## src/rtl/debug_cmd_if.sv

```systemverilog
// debug_cmd_if: host command handshake between the debug command decoder and the run controller.
// Ports: CMD_VALID/CMD_OP/CMD_COUNT from host, CMD_READY back to host.
interface debug_cmd_if #(
  parameter int CNT_W = 8
);
  logic             CMD_VALID;
  logic [1:0]       CMD_OP;
  logic [CNT_W-1:0] CMD_COUNT;
  logic             CMD_READY;
  modport master (output CMD_VALID, CMD_OP, CMD_COUNT, input CMD_READY);
  modport slave  (input CMD_VALID, CMD_OP, CMD_COUNT, output CMD_READY);
endinterface

```

## src/rtl/debug_run_controller.sv

```systemverilog
// debug_run_controller: sequences HALT/RUN/STEP(n) and a PC breakpoint onto the phase decoder debug interface.
// Ports: CLK, RESET (async, active-high); cmd (host command handshake);
//   BP_WE/BP_ADDR_IN/BP_EN_IN breakpoint load; PC/FETCH observed program flow;
//   STOPPED/DEBUG_ACTIVE/DEBUG_STEP_ACK decoder status; DEBUG_STOPX/DEBUG_STEP_REQ decoder control;
//   HALTED/DONE/BREAK_HIT/STEP_ERR/CMD_ERR/STEPS_LEFT status to host. All outputs registered.
module debug_run_controller #(
  parameter int CNT_W        = 8,
  parameter int ADDR_W       = 16,
  parameter int ACK_TIMEOUT  = 63,
  parameter int RESET_HALTED = 1
) (
  input  logic              CLK,
  input  logic              RESET,
  debug_cmd_if.slave        cmd,
  input  logic              BP_WE,
  input  logic [ADDR_W-1:0] BP_ADDR_IN,
  input  logic              BP_EN_IN,
  input  logic [ADDR_W-1:0] PC,
  input  logic              FETCH,
  input  logic              STOPPED,
  input  logic              DEBUG_ACTIVE,
  input  logic              DEBUG_STEP_ACK,
  output logic              DEBUG_STOPX,
  output logic              DEBUG_STEP_REQ,
  output logic              HALTED,
  output logic              DONE,
  output logic              BREAK_HIT,
  output logic              STEP_ERR,
  output logic              CMD_ERR,
  output logic [CNT_W-1:0]  STEPS_LEFT
);
  typedef enum logic [2:0] {S_RUN, S_STOPPING, S_HALTED, S_STEP_REQ, S_STEP_REL} state_t;
  localparam state_t S_RST = (RESET_HALTED != 0) ? S_STOPPING : S_RUN;
  localparam int TW = (ACK_TIMEOUT < 1) ? 1 : $clog2(ACK_TIMEOUT + 1);
  localparam logic [1:0] OP_HALT = 2'b01, OP_RUN = 2'b10, OP_STEP = 2'b11;
  state_t            state_q, state_d;
  logic [TW-1:0]     tmr_q, tmr_d, tmr_inc;
  logic [CNT_W-1:0]  steps_q, steps_d;
  logic [ADDR_W-1:0] bp_addr_q, bp_addr_d;
  logic              bp_en_q, bp_en_d;
  logic              stopx_q, stopx_d, req_q, req_d, halted_q, halted_d, done_q, done_d;
  logic              brk_q, brk_d, serr_q, serr_d, cerr_q, cerr_d, ready_q, ready_d;
  logic              acc, parked, bp_hit, halt_acc, run_acc, step_acc;
  assign acc      = cmd.CMD_VALID & ready_q;
  assign halt_acc = acc & (cmd.CMD_OP == OP_HALT);
  assign run_acc  = acc & (cmd.CMD_OP == OP_RUN);
  assign step_acc = acc & (cmd.CMD_OP == OP_STEP);
  assign parked   = STOPPED & DEBUG_ACTIVE & ~DEBUG_STEP_ACK;
  assign bp_hit   = FETCH & bp_en_q & (PC == bp_addr_q);
  assign tmr_inc  = tmr_q + 1'b1;
  always_comb begin
    state_d   = state_q;
    tmr_d     = tmr_q;
    steps_d   = steps_q;
    brk_d     = brk_q;
    serr_d    = serr_q;
    cerr_d    = 1'b0;
    bp_addr_d = BP_WE ? BP_ADDR_IN : bp_addr_q;
    bp_en_d   = BP_WE ? BP_EN_IN : bp_en_q;
    case (state_q)
      S_RUN: begin
        // a HALT racing a breakpoint match still reports the breakpoint
        brk_d   = brk_q | bp_hit;
        state_d = (bp_hit | halt_acc) ? S_STOPPING : S_RUN;
        cerr_d  = step_acc;
      end
      S_STOPPING: state_d = parked ? S_HALTED : S_STOPPING;
      S_HALTED: begin
        if (run_acc | step_acc) begin
          brk_d  = 1'b0;
          serr_d = 1'b0;
        end
        if (run_acc) state_d = S_RUN;
        if (step_acc) begin
          state_d = S_STEP_REQ;
          steps_d = (cmd.CMD_COUNT == '0) ? CNT_W'(1) : cmd.CMD_COUNT;
          tmr_d   = '0;
        end
      end
      S_STEP_REQ: begin
        // REQ is held for exactly ACK_TIMEOUT cycles when no ACK arrives
        if (DEBUG_STEP_ACK) state_d = S_STEP_REL;
        else if (tmr_inc == TW'(ACK_TIMEOUT)) begin
          state_d = S_STOPPING;
          serr_d  = 1'b1;
          steps_d = '0;
        end else tmr_d = tmr_inc;
      end
      S_STEP_REL: begin
        if (!DEBUG_STEP_ACK) begin
          steps_d = steps_q - 1'b1;
          state_d = (steps_d == '0) ? S_HALTED : S_STEP_REQ;
          tmr_d   = '0;
        end
      end
      default: state_d = S_STOPPING;
    endcase
    // outputs are registered from the next state so they move on the same edge as the FSM
    stopx_d  = state_d != S_RUN;
    req_d    = state_d == S_STEP_REQ;
    halted_d = state_d == S_HALTED;
    ready_d  = (state_d == S_RUN) | (state_d == S_HALTED);
    done_d   = halted_d & ((state_q != S_HALTED) | halt_acc);
  end
  always_ff @(posedge CLK or posedge RESET) begin
    if (RESET) begin
      state_q   <= S_RST;
      tmr_q     <= '0;
      steps_q   <= '0;
      bp_addr_q <= '0;
      bp_en_q   <= 1'b0;
      stopx_q   <= RESET_HALTED != 0;
      req_q     <= 1'b0;
      halted_q  <= 1'b0;
      done_q    <= 1'b0;
      brk_q     <= 1'b0;
      serr_q    <= 1'b0;
      cerr_q    <= 1'b0;
      ready_q   <= 1'b0;
    end else begin
      state_q   <= state_d;
      tmr_q     <= tmr_d;
      steps_q   <= steps_d;
      bp_addr_q <= bp_addr_d;
      bp_en_q   <= bp_en_d;
      stopx_q   <= stopx_d;
      req_q     <= req_d;
      halted_q  <= halted_d;
      done_q    <= done_d;
      brk_q     <= brk_d;
      serr_q    <= serr_d;
      cerr_q    <= cerr_d;
      ready_q   <= ready_d;
    end
  end
  assign cmd.CMD_READY  = ready_q;
  assign DEBUG_STOPX    = stopx_q;
  assign DEBUG_STEP_REQ = req_q;
  assign HALTED         = halted_q;
  assign DONE           = done_q;
  assign BREAK_HIT      = brk_q;
  assign STEP_ERR       = serr_q;
  assign CMD_ERR        = cerr_q;
  assign STEPS_LEFT     = steps_q;
endmodule

```

## src/flat_wrapper.sv

```systemverilog
// flat-port wrapper written by rule: the top's interface ports become plain ports
module debug_run_controller_flat 
#(
  parameter int CNT_W        = 8,
  parameter int ADDR_W       = 16,
  parameter int ACK_TIMEOUT  = 63,
  parameter int RESET_HALTED = 1
)
  (CLK, RESET, BP_WE, BP_ADDR_IN, BP_EN_IN, PC, FETCH, STOPPED, DEBUG_ACTIVE, DEBUG_STEP_ACK, DEBUG_STOPX, DEBUG_STEP_REQ, HALTED, DONE, BREAK_HIT, STEP_ERR, CMD_ERR, STEPS_LEFT, cmd_CMD_VALID, cmd_CMD_OP, cmd_CMD_COUNT, cmd_CMD_READY);
  debug_cmd_if #(.CNT_W(CNT_W)) cmd_i ();
  input  logic CLK;
  input  logic RESET;
  input  logic BP_WE;
  input  logic [ADDR_W-1:0] BP_ADDR_IN;
  input  logic BP_EN_IN;
  input  logic [ADDR_W-1:0] PC;
  input  logic FETCH;
  input  logic STOPPED;
  input  logic DEBUG_ACTIVE;
  input  logic DEBUG_STEP_ACK;
  output logic DEBUG_STOPX;
  output logic DEBUG_STEP_REQ;
  output logic HALTED;
  output logic DONE;
  output logic BREAK_HIT;
  output logic STEP_ERR;
  output logic CMD_ERR;
  output logic [CNT_W-1:0] STEPS_LEFT;
  input wire logic [$bits(cmd_i.CMD_VALID)-1:0] cmd_CMD_VALID;
  input wire logic [$bits(cmd_i.CMD_OP)-1:0] cmd_CMD_OP;
  input wire logic [$bits(cmd_i.CMD_COUNT)-1:0] cmd_CMD_COUNT;
  output wire logic [$bits(cmd_i.CMD_READY)-1:0] cmd_CMD_READY;
  assign cmd_i.CMD_VALID = cmd_CMD_VALID;
  assign cmd_i.CMD_OP = cmd_CMD_OP;
  assign cmd_i.CMD_COUNT = cmd_CMD_COUNT;
  assign cmd_CMD_READY = cmd_i.CMD_READY;
  debug_run_controller #(.CNT_W(CNT_W), .ADDR_W(ADDR_W), .ACK_TIMEOUT(ACK_TIMEOUT), .RESET_HALTED(RESET_HALTED)) u_core (.CLK(CLK), .RESET(RESET), .cmd(cmd_i), .BP_WE(BP_WE), .BP_ADDR_IN(BP_ADDR_IN), .BP_EN_IN(BP_EN_IN), .PC(PC), .FETCH(FETCH), .STOPPED(STOPPED), .DEBUG_ACTIVE(DEBUG_ACTIVE), .DEBUG_STEP_ACK(DEBUG_STEP_ACK), .DEBUG_STOPX(DEBUG_STOPX), .DEBUG_STEP_REQ(DEBUG_STEP_REQ), .HALTED(HALTED), .DONE(DONE), .BREAK_HIT(BREAK_HIT), .STEP_ERR(STEP_ERR), .CMD_ERR(CMD_ERR), .STEPS_LEFT(STEPS_LEFT));
endmodule
```

## config.mk

```make
export PLATFORM = asap7
export DESIGN_NAME = debug_run_controller_flat
export DESIGN_NICKNAME = d
export VERILOG_FILES = /design/src/rtl/debug_cmd_if.sv /design/src/rtl/debug_run_controller.sv /design/src/flat_wrapper.sv
export SDC_FILE = /design/constraint.sdc
export NUM_CORES = 1
export LEC_CHECK = 0
export ABC_AREA = 0
export BUFFER_PORTS_ARGS = -buffer_cell BUFx4_ASAP7_75t_R
export CAP_MARGIN = 40
export CORE_ASPECT_RATIO = 2
export CORE_MARGIN = 1
export CORE_UTILIZATION = 45
export CORNER = WC
export CTS_BUF_LIST = BUFx4_ASAP7_75t_R
export DETAILED_ROUTE_END_ITERATION = 8
export PLACE_DENSITY = 0.78
export SLEW_MARGIN = 40
export SYNTH_ARGS = -nofsm -noshare
export SYNTH_HDL_FRONTEND = slang
export SYNTH_SLANG_ARGS = --single-unit
```

## constraint.sdc

```tcl
# times in ps, capacitances in fF
create_clock -name CLK -period 474 [get_ports CLK]
set_input_delay 142.2 -clock CLK [delete_from_list [all_inputs] [get_ports CLK]]
set_output_delay 142.2 -clock CLK [all_outputs]
set_load 2 [all_outputs]
```

# Word level (Yosys, flattened, before mapping)
# Cells that the tools add are included.
[totals] reg_bits=42 latchBits=0 ramBits=0 mem_bits_ro=0 in_bits=51 output_inout_bits=16 elab_cells=86 n_memories=0
[op_classes] addsub=2 multipliers=0 n_div=0 n_lt_le_gt_ge=0 eq_ne=18 n_shift=0 muxes=26 bitwise_logic=15 reduce_logical=12
[op_table] cell="8-bit two-way mux" n=5
[op_table] cell="6-bit two-way mux" n=4
[op_table] cell="8-bit one-hot mux with 3 select lines" n=1
[op_table] cell="6-bit one-hot mux with 3 select lines" n=1
[op_table] cell="16-bit equality test" n=1
[op_table] cell="8-bit logical NOT" n=2
[op_table] cell="3-bit two-way mux" n=5
[op_table] cell="3-bit one-hot mux with 5 select lines" n=1
[op_table] cell="3-bit by 2-bit equality test with 1-bit output (second input constant)" n=4
[op_table] cell="5-bit AND reduction" n=2
[op_table] cell="1-bit AND" n=9
[op_table] cell="8-bit by 1-bit subtractor with 8-bit output (second input constant)" n=1
[op_table] cell="6-bit by 1-bit adder with 6-bit output (second input constant)" n=1
[op_table] cell="6-bit equality test (second input constant)" n=1
[op_table] cell="3-bit logical NOT" n=2
[op_table] cell="1-bit two-way mux" n=6
[op_table] cell="2-bit by 1-bit inequality test with 1-bit output (second input constant)" n=3
[op_table] cell="2-bit inequality test (second input constant)" n=3
[op_table] cell="3-bit nonzero test" n=2
[op_table] cell="1-bit OR" n=5
[op_table] cell="2-bit equality test (second input constant)" n=2
[op_table] cell="1-bit one-hot mux with 2 select lines" n=2
[op_table] cell="4-bit AND reduction" n=1
[op_table] cell="2-bit nonzero test" n=2
[op_table] cell="7 further kinds" n=7

# Longest topological paths before layout
# Gate-level depths: netlist of run 1.
[logic_depth] ltp_word=7 ltp_mapped=9 mapped_depth_nobuf=7

# Least setup slack after synthesis of run 1
# No wires, ideal clock.
[synth_path] kind="in2reg" from="in PC[4]" to="reg u_core.req_q (netlist: u_core.DEBUG_STEP_REQ)" setup_time_ps=33.9 arrival_ps=440.4 required_ps=440.1 path_slack_ps=-0.3 cell_stages=7 n_path_buf=1 path_cell_list="XOR2x2 -> AND4x1 -> AND5x1 -> AND5x1 -> OR5x1 -> BUFx3 -> AND2x2"
[synth_between] elab_chain_len=6
[synth_rtl] element="from (decl)" line_no="flat_wrapper.sv:16" rtl="input logic [ADDR_W-1:0] PC;"
[synth_rtl] element="16-bit equality test" line_no="debug_run_controller.sv:49" rtl="assign bp_hit = FETCH & bp_en_q & (PC == bp_addr_q);"
[synth_rtl] element="1-bit AND" line_no="debug_run_controller.sv:49"
[synth_rtl] element="1-bit OR" line_no="debug_run_controller.sv:64" rtl="state_d = (bp_hit | halt_acc) ? S_STOPPING : S_RUN;"
[synth_rtl] element="1-bit two-way mux" line_no="debug_run_controller.sv:64"
[synth_rtl] element="3-bit one-hot mux with 5 select lines" line_no="debug_run_controller.sv:60" rtl="case (state_q)"
[synth_rtl] element="named net u_core.state_d[0]" line_no="debug_run_controller.sv:36" rtl="state_t state_q, state_d;"
[synth_rtl] element="3-bit by 2-bit equality test with 1-bit output" line_no="debug_run_controller.sv:100" rtl="req_d = state_d == S_STEP_REQ;"
[synth_rtl] element="named net u_core.req_d" line_no="debug_run_controller.sv:41" rtl="logic stopx_q, stopx_d, req_q, req_d, halted_q, halted_d, done_q, done_d;"
[synth_rtl] element="to (signal assigned)" line_no="debug_run_controller.sv:127" rtl="req_q <= req_d;"
[synth_rtl] element="to (decl)" line_no="debug_run_controller.sv:41"
# The timed path passes the listed nets, and every way through them passes these cells.
# A chain may end at the register's enable or synchronous reset.

# Worst setup path after layout of run 1
[layout_path] from="reg u_core.state_q[0]" to="reg u_core.steps_q[5] (netlist: u_core.STEPS_LEFT[5])"
[layout_between] elab_chain_len=3 word_cells_on_any_way=10 cone_classes="7 x eq/ne; 1 x mux; 2 x reduce/logical"
[layout_rtl] element="from (decl)" line_no="debug_run_controller.sv:36"
[layout_rtl] element="from (signal assigned)" line_no="debug_run_controller.sv:121" rtl="state_q <= state_d;"
[layout_rtl] element="3-bit by 2-bit equality test with 1-bit output or 3-bit equality test (tied branches)" line_no="debug_run_controller.sv:60"
[layout_rtl] element="2-bit by 1-bit inequality test with 1-bit output (no source line), or another cell as far along"
[layout_rtl] element="5-bit AND reduction (no source line)"
[layout_rtl] element="to (signal assigned)" line_no="debug_run_controller.sv:123" rtl="steps_q <= steps_d;"
[layout_rtl] element="to (decl)" line_no="debug_run_controller.sv:38" rtl="logic [CNT_W-1:0] steps_q, steps_d;"
# Several ways; a longest one is shown, not always the timed one.

==> results.yml, run 1 <==
run_status:
  outcome: "completed"
synthesis:
  yosysWarnings: 1
  ys_types: 33
  synthCells: 250
  synth_area_per_cell_sq_um: 0.143
  ys_seq_area_frac: 0.445
  netlist_area_sq_um: 35.8
  ys_ff_latch: 42
setup_path:
  worst-setup-path-type: "reg -> reg"
  crit_fanout: 7
  worstSetupStartpointType: "flop"
  crit_path_start: "u_core.state_q[0]"
  required_ps: 528
  worstPathArrival_ps: 505
  r2r_cells: 7
  cp-end-kind: "flop"
  r2r-start: "u_core.state_q[0]"
  worstSetupEndpoint: "u_core.STEPS_LEFT[5]"
  r2r_slack_ps: 22
  reg2reg_to: "u_core.STEPS_LEFT[5]"
floorplan:
  start_util: 0.460
  die_w_um: 8.31
  rows: 46
  fp.dieArea_sq_um: 121
  num_io_pins: 67
  die_y_um: 14.6
  core_area_sq_um: 77.8
power:
  power_leakage_nw: 474
  internal_power_mw: 0.216
  power_density_nw_per_um2: 7060
  swShare: 0.365
  peakVddDrop_mv: 1.78
  finalPower_mw: 0.341
  combPwrFrac: 0.490
  switchingPower_mw: 0.124
  sequentialPowerShare: 0.379
  power_frac_clock: 0.131
grt:
  overflow: 0
  grt_pass1_vias: 2628
  grt_pass1_wl_um: 1170
  grt_usage: 0.0779
  grt_max_degree: 35
detailed_routing:
  drc: 0
  routedWlPerCell_um: 1.56
  dr_total_vias: 2666
  vias_per_cell: 5.75
  route.final.wire_length_um: 724
  first_pass_iters: 4
  ant_nets: 0
  drtIter0Drc: 56
sta:
  tightest_slew_ps: 161
  relSlewSlack: 0.497
  slew_viol_final: 0
  period_share: 0.953
  worst_clock_skew_ps: 5.43
  hold_violations: 0
  hold_slack_ps: 84.7
  period_minus_slack_ps: 452
  fmax_mhz: 2210
  final-setup-viol-count: 0
  rsz0062_at_grt: "no"
cts:
  cts_tree: "done"
  cts_root_buf: "BUFx4"
  hold_buffers: 0
  insertion_delay_ps: 82
  cts_max_path_buffers: 2
  cts_resized: 0
  htree_levels: 2
  clkSinkCount: 42
  cts_made_buffers: 5
  clk_pin_slew_worst_paths_ps: 36
  post-cts-setup-buffer-count: 0
hold_path:
  hold_path.class: "reg -> reg"
  hold_depth: 1
layout:
  layout-drive-gt1-share: 0.409
  fillerInstances: 430
  finalNonFillerCells: 464
  seq_area_sq_um: 15.9
  fin_util: 0.620
  nNetsFinal: 422
  multi_input_area_sq_um: 17.2
  area_growth_pct: 34.7
  antenna_cells: 0
  final_area_sq_um: 48.2
placed_design:
  placed_cells: 456
  place.gp.congestion: 0.570
  post_dp_cell_area_sq_um: 47.5
  portBuffers: 66
  place_hpwl_um: 620
flow_run:
  cap_violations: 0
## power by group through the flow
stage	registers, mW	clock network [mW]	logic [mW]
6_report	0.129	0.0445	0.167
2_1_floorplan	0.131	0	0.117
3_3_place_gp	0.132	0	0.166
3_5_place_dp	0.132	0	0.167
5_1_grt	0.131	0.0478	0.176
4_1_cts	0.130	0.0457	0.168
## layout make-up
class                      instances  share of cell area
inverter                          35              0.0339
multi-input combinational        160               0.356
tie                               42              0.0381
clock buffer                       6              0.0127
timing repair buffer              85               0.171
clock inverter                     2             0.00242
tap                               92              0.0556
sequential                        42               0.330
## flip-flops by register name, indices dropped and copies added (netlist names)
signal and flops:
u_core.bp_addr_q 16, u_core.STEPS_LEFT 8, u_core.tmr_q 6, u_core.state_q 3, u_core.BREAK_HIT 1, u_core.CMD_ERR 1
u_core.DEBUG_STEP_REQ 1, u_core.DEBUG_STOPX 1, u_core.DONE 1, u_core.HALTED 1, u_core.STEP_ERR 1, u_core.bp_en_q 1
u_core.cmd.CMD_READY 1
## cells in the final DEF (no fill, tap or decap), types with 2 or more instances in the layout
| cell type | Yosys | routed |
|---|---|---|
| AND2x2 | 9 | 9 |
| INVx2 | 1 | 4 |
| OR3x1 | 8 | 8 |
| BUFx3 | 4 | 4 |
| NAND2x1 | 26 | 26 |
| AO21x1 | 12 | 12 |
| OR4x1 | 6 | 6 |
| AOI211x1 | 3 | 3 |
| BUFx4 | 0 | 72 |
| AO32x1 | 7 | 7 |
| XOR2x2 | 14 | 14 |
| AND5x1 | 4 | 4 |
| OR5x1 | 2 | 2 |
| AND3x1 | 9 | 9 |
| TIEHIx1 | 1 | 42 |
| NOR2x1 | 5 | 5 |
| AO221x1 | 2 | 2 |
| INVx1 | 33 | 31 |
| OA21x2 | 26 | 26 |
| AOI21x1 | 4 | 4 |
| DFFASRHQNx1 | 42 | 42 |
| OAI21x1 | 7 | 7 |
| AND4x2 | 2 | 2 |
| AND4x1 | 7 | 7 |
| BUFx2 | 6 | 14 |
## stage by stage
step                worst slack [ps]  setup TNS, ps
finish                          22.3              0
global placement               -42.0           -240
detailed placement             -45.4           -265
floorplan                      0.319              0
CTS                             19.7              0
global route                    6.67              0
## logic make-up after synthesis
kind of cell,synth area share
other,0.00122
xor gates and xnor gates,0.0627
and+or+nand+nor,0.222
AOI/OAI and AO/OA,0.195
buffers and inverters,0.0745
DFF,0.445
## routing by layer
| metal | track usage | wire length (um) | vias up |
|---|---|---|---|
| M1 | - | - | 1058 |
| M2 | 0.122 | 199 | 1435 |
| M3 | 0.181 | 413 | 143 |
| M4 | 0.0361 | 73 | 30 |
| M5 | 0.0366 | 37 | 0 |
| M6 | 0 | 0 | 0 |
| M7 | 0 | 0 | - |
## synthesized netlist by cell type
cell type,number,area share
AND2x2,9,0.022
AND3x1,9,0.022
AND4x1,7,0.020
AND4x2,2,0.0065
AND5x1,4,0.013
AND5x2,1,0.0081
AO21x1,12,0.029
AO21x2,1,0.0029
AO221x1,2,0.0081
AO22x1,1,0.0037
AO32x1,7,0.023
AOI211x1,3,0.015
AOI21x1,4,0.013
BUFx2,6,0.012
BUFx3,4,0.0098
BUFx6f,2,0.0081
DFFASRHQNx1,42,0.44
INVx1,33,0.040
INVx2,1,0.0016
INVx4,1,0.0024
NAND2x1,26,0.064
NAND3x1,1,0.0045
NOR2x1,5,0.012
NOR3x1,1,0.0045
OA211x2,1,0.0033
OA21x2,26,0.074
OAI21x1,7,0.023
OR2x2,1,0.0024
OR3x1,8,0.020
OR4x1,6,0.017
OR5x1,2,0.0065
TIEHIx1,1,0.0012
XOR2x2,14,0.063
## worst max-delay path, cell delays in order (launching register included)
cell	delay (ps)
DFFASRHQNx1	121
BUFx6f	45
INVx4	12
OR3x1	57
AO21x2	52
NAND2x1	48
BUFx2	50
AO32x1	37
## how the worst min path moves through the flow
stage,endpoint,from,slack (ps)
after floorplan,u_core.BREAK_HIT,u_core.BREAK_HIT,79
after global placement,u_core.STEP_ERR,u_core.STEP_ERR,86
after detailed placement,u_core.STEP_ERR,u_core.STEP_ERR,88
after CTS,u_core.STEP_ERR,u_core.STEP_ERR,87
after global routing,u_core.STEP_ERR,u_core.STEP_ERR,90
final,u_core.BREAK_HIT,u_core.BREAK_HIT,85
(Power assumes the default switching activity.)
==> inputs of run 2 (changes only) <==
RECOVER_POWER = 50   (was not set)
==> run 2 against run 1 <==
Against the previous run: the run now ends with slew limit unresolved; non-clock buffer count unchanged; first-iteration DRC count stayed put; register-to-register slack about the same; count of clock-buffer cells in the layout unchanged; core utilization down 0.094 points; maximum frequency unchanged; critical path type unchanged; largest cell class unchanged; highest routed layer unchanged.
==> results.yml, run 2 (same netlist as run 1, synthesis figures left out) <==
floorplan:
  start_util: 0.460
  fp.dieArea_sq_um: 121
  rows: 46
  die_y_um: 14.6
  core_area_sq_um: 77.8
  die_w_um: 8.31
  num_io_pins: 67
placed_design:
  post-place-ws_ps: -45.4
  place_hpwl_um: 620
  portBuffers: 66
  placed_cells: 456
  post_dp_cell_area_sq_um: 47.5
  place.gp.congestion: 0.570
layout:
  layout_common_cells: "72 x BUFx4, 42 x DFFASRHQNx1, 42 x TIEHIx1"
  final_area_sq_um: 48.1
  max_flop_register: "u_core.bp_addr_q"
  fin_util: 0.619
  layout_commonest_cell: "BUFx4"
  finalNonFillerCells: 464
  largest_reg_flops: 16
  antenna_cells: 0
  nNetsFinal: 422
  layout-drive-gt1-share: 0.403
  area_growth_pct: 34.5
run_status:
  violations: "slew limit"
  outcome: "finished with violations"
sta:
  hold_slack_ps: 84.7
  fin_ws_ps: 22.3
  period_minus_slack_ps: 452
  period_share: 0.953
  rsz0062_at_grt: "no"
  slew_viol_final: 35
  hold_violations: 0
  fmax_mhz: 2210
  worst_clock_skew_ps: 5.43
  tightest_slew_ps: 413
  final-setup-viol-count: 0
  relSlewSlack: -0.291
  tns_ps: 0
power:
  finalPower_mw: 0.341
  peakVddDrop_mv: 1.78
  power_frac_clock: 0.131
  power_leakage_nw: 472
  sequentialPowerShare: 0.379
  combPwrFrac: 0.490
  swShare: 0.364
  power_density_nw_per_um2: 7080
  internal_power_mw: 0.216
  switchingPower_mw: 0.124
cts:
  hold_buffers: 0
  clkSinkCount: 42
  insertion_delay_ps: 82
  cts_tree: "done"
  clk_pin_slew_worst_paths_ps: 36
  cts_max_path_buffers: 2
  cts_made_buffers: 5
  cts_root_buf: "BUFx4"
  cts_resized: 0
  htree_levels: 2
  post-cts-setup-buffer-count: 0
detailed_routing:
  m3_length_um: 413
  route.final.wire_length_um: 724
  ant_nets: 0
  drc: 0
  wl_m4_um: 73
  routedWlPerCell_um: 1.56
  first_pass_iters: 4
  vias_per_cell: 5.75
  dr_total_vias: 2666
  drtIter0Drc: 56
  routedLengthm2_um: 199
setup_path:
  worstSetupStartpointType: "flop"
  r2r_cells: 7
  crit_fanout: 7
  r2r-start: "u_core.state_q[0]"
  worstPathArrival_ps: 505
  cp-end-kind: "flop"
  reg2reg_to: "u_core.STEPS_LEFT[5]"
  required_ps: 528
  worst-setup-path-type: "reg -> reg"
  r2r_slack_ps: 22
grt:
  grt_pass1_vias: 2628
  grt_usage: 0.0779
  overflow: 0
  grt_pass1_wl_um: 1170
  grt_max_degree: 35
hold_path:
  hold_depth: 1
  holdCritStartpoint: "u_core.BREAK_HIT"
  hold_end: "u_core.BREAK_HIT"
  hold_path.class: "reg -> reg"
flow_run:
  cap_violations: 0
-- run 2: cell types whose count changed in the layout (fill, tap and decap cells not counted) --
cell and delta:
BUFx2 +2, INVx2 -1, INVx1 +2, BUFx3 -2, INVx3 -1
-- run 2: worst max-delay path by stage --
stage | from | end | slack, ps
3_3_place_gp | PC[4] | u_core.state_q[0] | -42
4_1_cts | u_core.bp_addr_q[4] | u_core.state_q[0] | 20
3_5_place_dp | PC[4] | u_core.state_q[0] | -45
2_1_floorplan | PC[4] | u_core.DEBUG_STEP_REQ | 0.3
5_1_grt | u_core.state_q[0] | u_core.STEPS_LEFT[5] | 7
6_report | u_core.state_q[0] | u_core.STEPS_LEFT[5] | 22
-- run 2: power by group through the flow --
| stage | Sequential (mW) | Combinational, mW | Clock [mW] |
|---|---|---|---|
| after floorplan | 0.131 | 0.117 | 0 |
| after global placement | 0.132 | 0.166 | 0 |
| after detailed placement | 0.132 | 0.167 | 0 |
| after CTS | 0.130 | 0.168 | 0.0457 |
| after global routing | 0.131 | 0.176 | 0.0478 |
| final | 0.129 | 0.167 | 0.0445 |
-- run 2: routing by layer --
metal / track usage / share of wire
M2: 0.122 / 0.27
M3: 0.181 / 0.57
M4: 0.0361 / 0.10
M5: 0.0366 / 0.051
M6: 0 / 0
M7: 0 / 0
-- run 2: critical path, stage by stage (launching register included) --
cell and delay, ps:
DFFASRHQNx1 121, BUFx6f 45, INVx4 12, OR3x1 57, AO21x2 52, NAND2x1 48
BUFx2 50, AO32x1 37
-- run 2: final cells by class --
| cell class | count | area, sq um |
|---|---|---|
| clock buffers | 6 | 0.612 |
| clock inverters | 2 | 0.117 |
| fillers | 432 | 29.7 |
| inverters | 35 | 1.59 |
| multi-input cells | 160 | 17.2 |
| flip-flops and latches | 42 | 15.9 |
| well taps | 92 | 2.68 |
| tie cells | 42 | 1.84 |
| repair buffers | 85 | 8.22 |
==> inputs of run 3 (changes only) <==
PLACE_DENSITY = 0.72   (was 0.78)
==> run 3 against run 2 <==
Against the previous run: the flow still finishes with violations (slew limit); clock power increased by 4%; setup slack better by 2.8 ps; die area unchanged; largest cell class unchanged; final cell count down 0.86%; power decreased by 0.37%; first-iteration DRC count fell by 46%; count of clock-buffer cells in the layout shrank 1; non-clock buffer count fell by 4; sequential cell count unchanged; critical endpoint is now STEPS_LEFT[0]; design area is 0.64% lower; clock skew grew 0.067 ps; register-to-register slack gained 8 ps.
==> results.yml, run 3 (same netlist as run 1, synthesis figures left out) <==
detailed_routing:
  m3_length_um: 416
  dr_total_vias: 2666
  vias_per_cell: 5.80
  wl_m4_um: 65
  drtIter0Drc: 30
  first_pass_iters: 3
  route.final.wire_length_um: 726
  routedLengthm2_um: 204
  ant_nets: 0
  routedWlPerCell_um: 1.58
  drc: 0
cts:
  clkSinkCount: 42
  cts_made_buffers: 5
  post-cts-setup-buffer-count: 0
  hold_buffers: 0
  cts_root_buf: "BUFx4"
  insertion_delay_ps: 83
  htree_levels: 2
  cts_resized: 0
  cts_tree: "done"
  cts_max_path_buffers: 2
  clk_pin_slew_worst_paths_ps: 39
power:
  peakVddDrop_mv: 1.47
  power_density_nw_per_um2: 7100
  power_leakage_nw: 467
floorplan:
  num_io_pins: 67
  fp.dieArea_sq_um: 121
  core_area_sq_um: 77.8
  start_util: 0.460
  die_y_um: 14.6
  die_w_um: 8.31
  rows: 46
setup_path:
  crit_fanout: 6
  r2r-start: "u_core.bp_addr_q[6]"
  worstSetupStartpointType: "flop"
  worst-setup-path-type: "reg -> out"
  worstPathArrival_ps: 307
  cp-end-kind: "output port"
  required_ps: 332
  crit_path_start: "u_core.STEPS_LEFT[0]"
layout:
  nNetsFinal: 418
  largest_reg_flops: 16
  fin_util: 0.615
  final_area_sq_um: 47.8
  layout_commonest_cell: "BUFx4"
  area_growth_pct: 33.6
  antenna_cells: 0
  layout_common_cells: "71 x BUFx4, 42 x DFFASRHQNx1, 42 x TIEHIx1"
  fillerInstances: 427
  max_flop_register: "u_core.bp_addr_q"
  layout-drive-gt1-share: 0.397
sta:
  period_share: 0.947
  rsz0062_at_grt: "no"
  period_minus_slack_ps: 449
  relSlewSlack: -0.296
  fin_ws_ps: 25.1
  final-setup-viol-count: 0
  slew_viol_final: 35
  fmax_mhz: 2230
  hold_slack_ps: 83.1
  hold_violations: 0
  worst_clock_skew_ps: 5.50
  tns_ps: 0
  tightest_slew_ps: 415
run_status:
  violations: "slew limit"
  outcome: "finished with violations"
hold_path:
  holdCritStartpoint: "u_core.BREAK_HIT"
  hold_path.class: "reg -> reg"
grt:
  grt_usage: 0.0795
  grt_pass1_vias: 2677
  grt_max_degree: 35
  overflow: 0
  grt_pass1_wl_um: 1210
placed_design:
  portBuffers: 66
  post_dp_cell_area_sq_um: 47.1
  place_hpwl_um: 623
  place.gp.congestion: 0.519
  post-place-ws_ps: -41.8
flow_run:
  cap_violations: 0
run 3: power breakdown:
part           internal [mW]  switching, mW  total (mW)
sequential             0.108         0.0218       0.130
clock                 0.0174         0.0291      0.0464
combinational         0.0865         0.0760       0.163
total                  0.212          0.127       0.339
run 3: worst paths after layout:
path / to / slack [ps] / depth (start not counted)
setup / recovery: STEPS_LEFT[0] / 25 / 2
hold / removal: u_core.BREAK_HIT / 83 / 1
setup reg to reg: u_core.state_q[0] / 30 / 6
hold reg to reg: u_core.BREAK_HIT / 83 / 1
max in group asynchronous: u_core.STEPS_LEFT[4] / 221 / 3
min in group asynchronous: u_core.DONE / 101 / 2
run 3: layer usage:
metal  global-route usage  vias to the layer above  part of all wire
M1                      -                     1050                 -
M2                  0.128                     1438              0.28
M3                  0.185                      142              0.57
M4                 0.0340                       36             0.090
M5                 0.0369                        0             0.055
M6                      0                        0                 0
M7                      0                        -                 0
run 3: critical path: stages (launching register included):
cell         delay [ps]
DFFASRHQNx1         125
INVx1                48
BUFx4                51
run 3: cell type report:
| cell class | count | area (sq um) | area share |
|---|---|---|---|
| clock inverters | 3 | 0.248 | 0.00518 |
| multi-input cells | 160 | 17.2 | 0.359 |
| tie cells | 42 | 1.84 | 0.0384 |
| well taps | 92 | 2.68 | 0.0561 |
| clock buffers | 5 | 0.510 | 0.0107 |
| inverters | 35 | 1.59 | 0.0332 |
| repair buffers | 81 | 7.89 | 0.165 |
| flip-flops and latches | 42 | 15.9 | 0.333 |
run 3: per-stage QoR:
stage                     total power, mW  std cells
after floorplan                     0.249        291
after global placement              0.293        452
after detailed placement            0.296        452
after CTS                           0.341        460
after global routing                0.354        460
final                               0.339        460
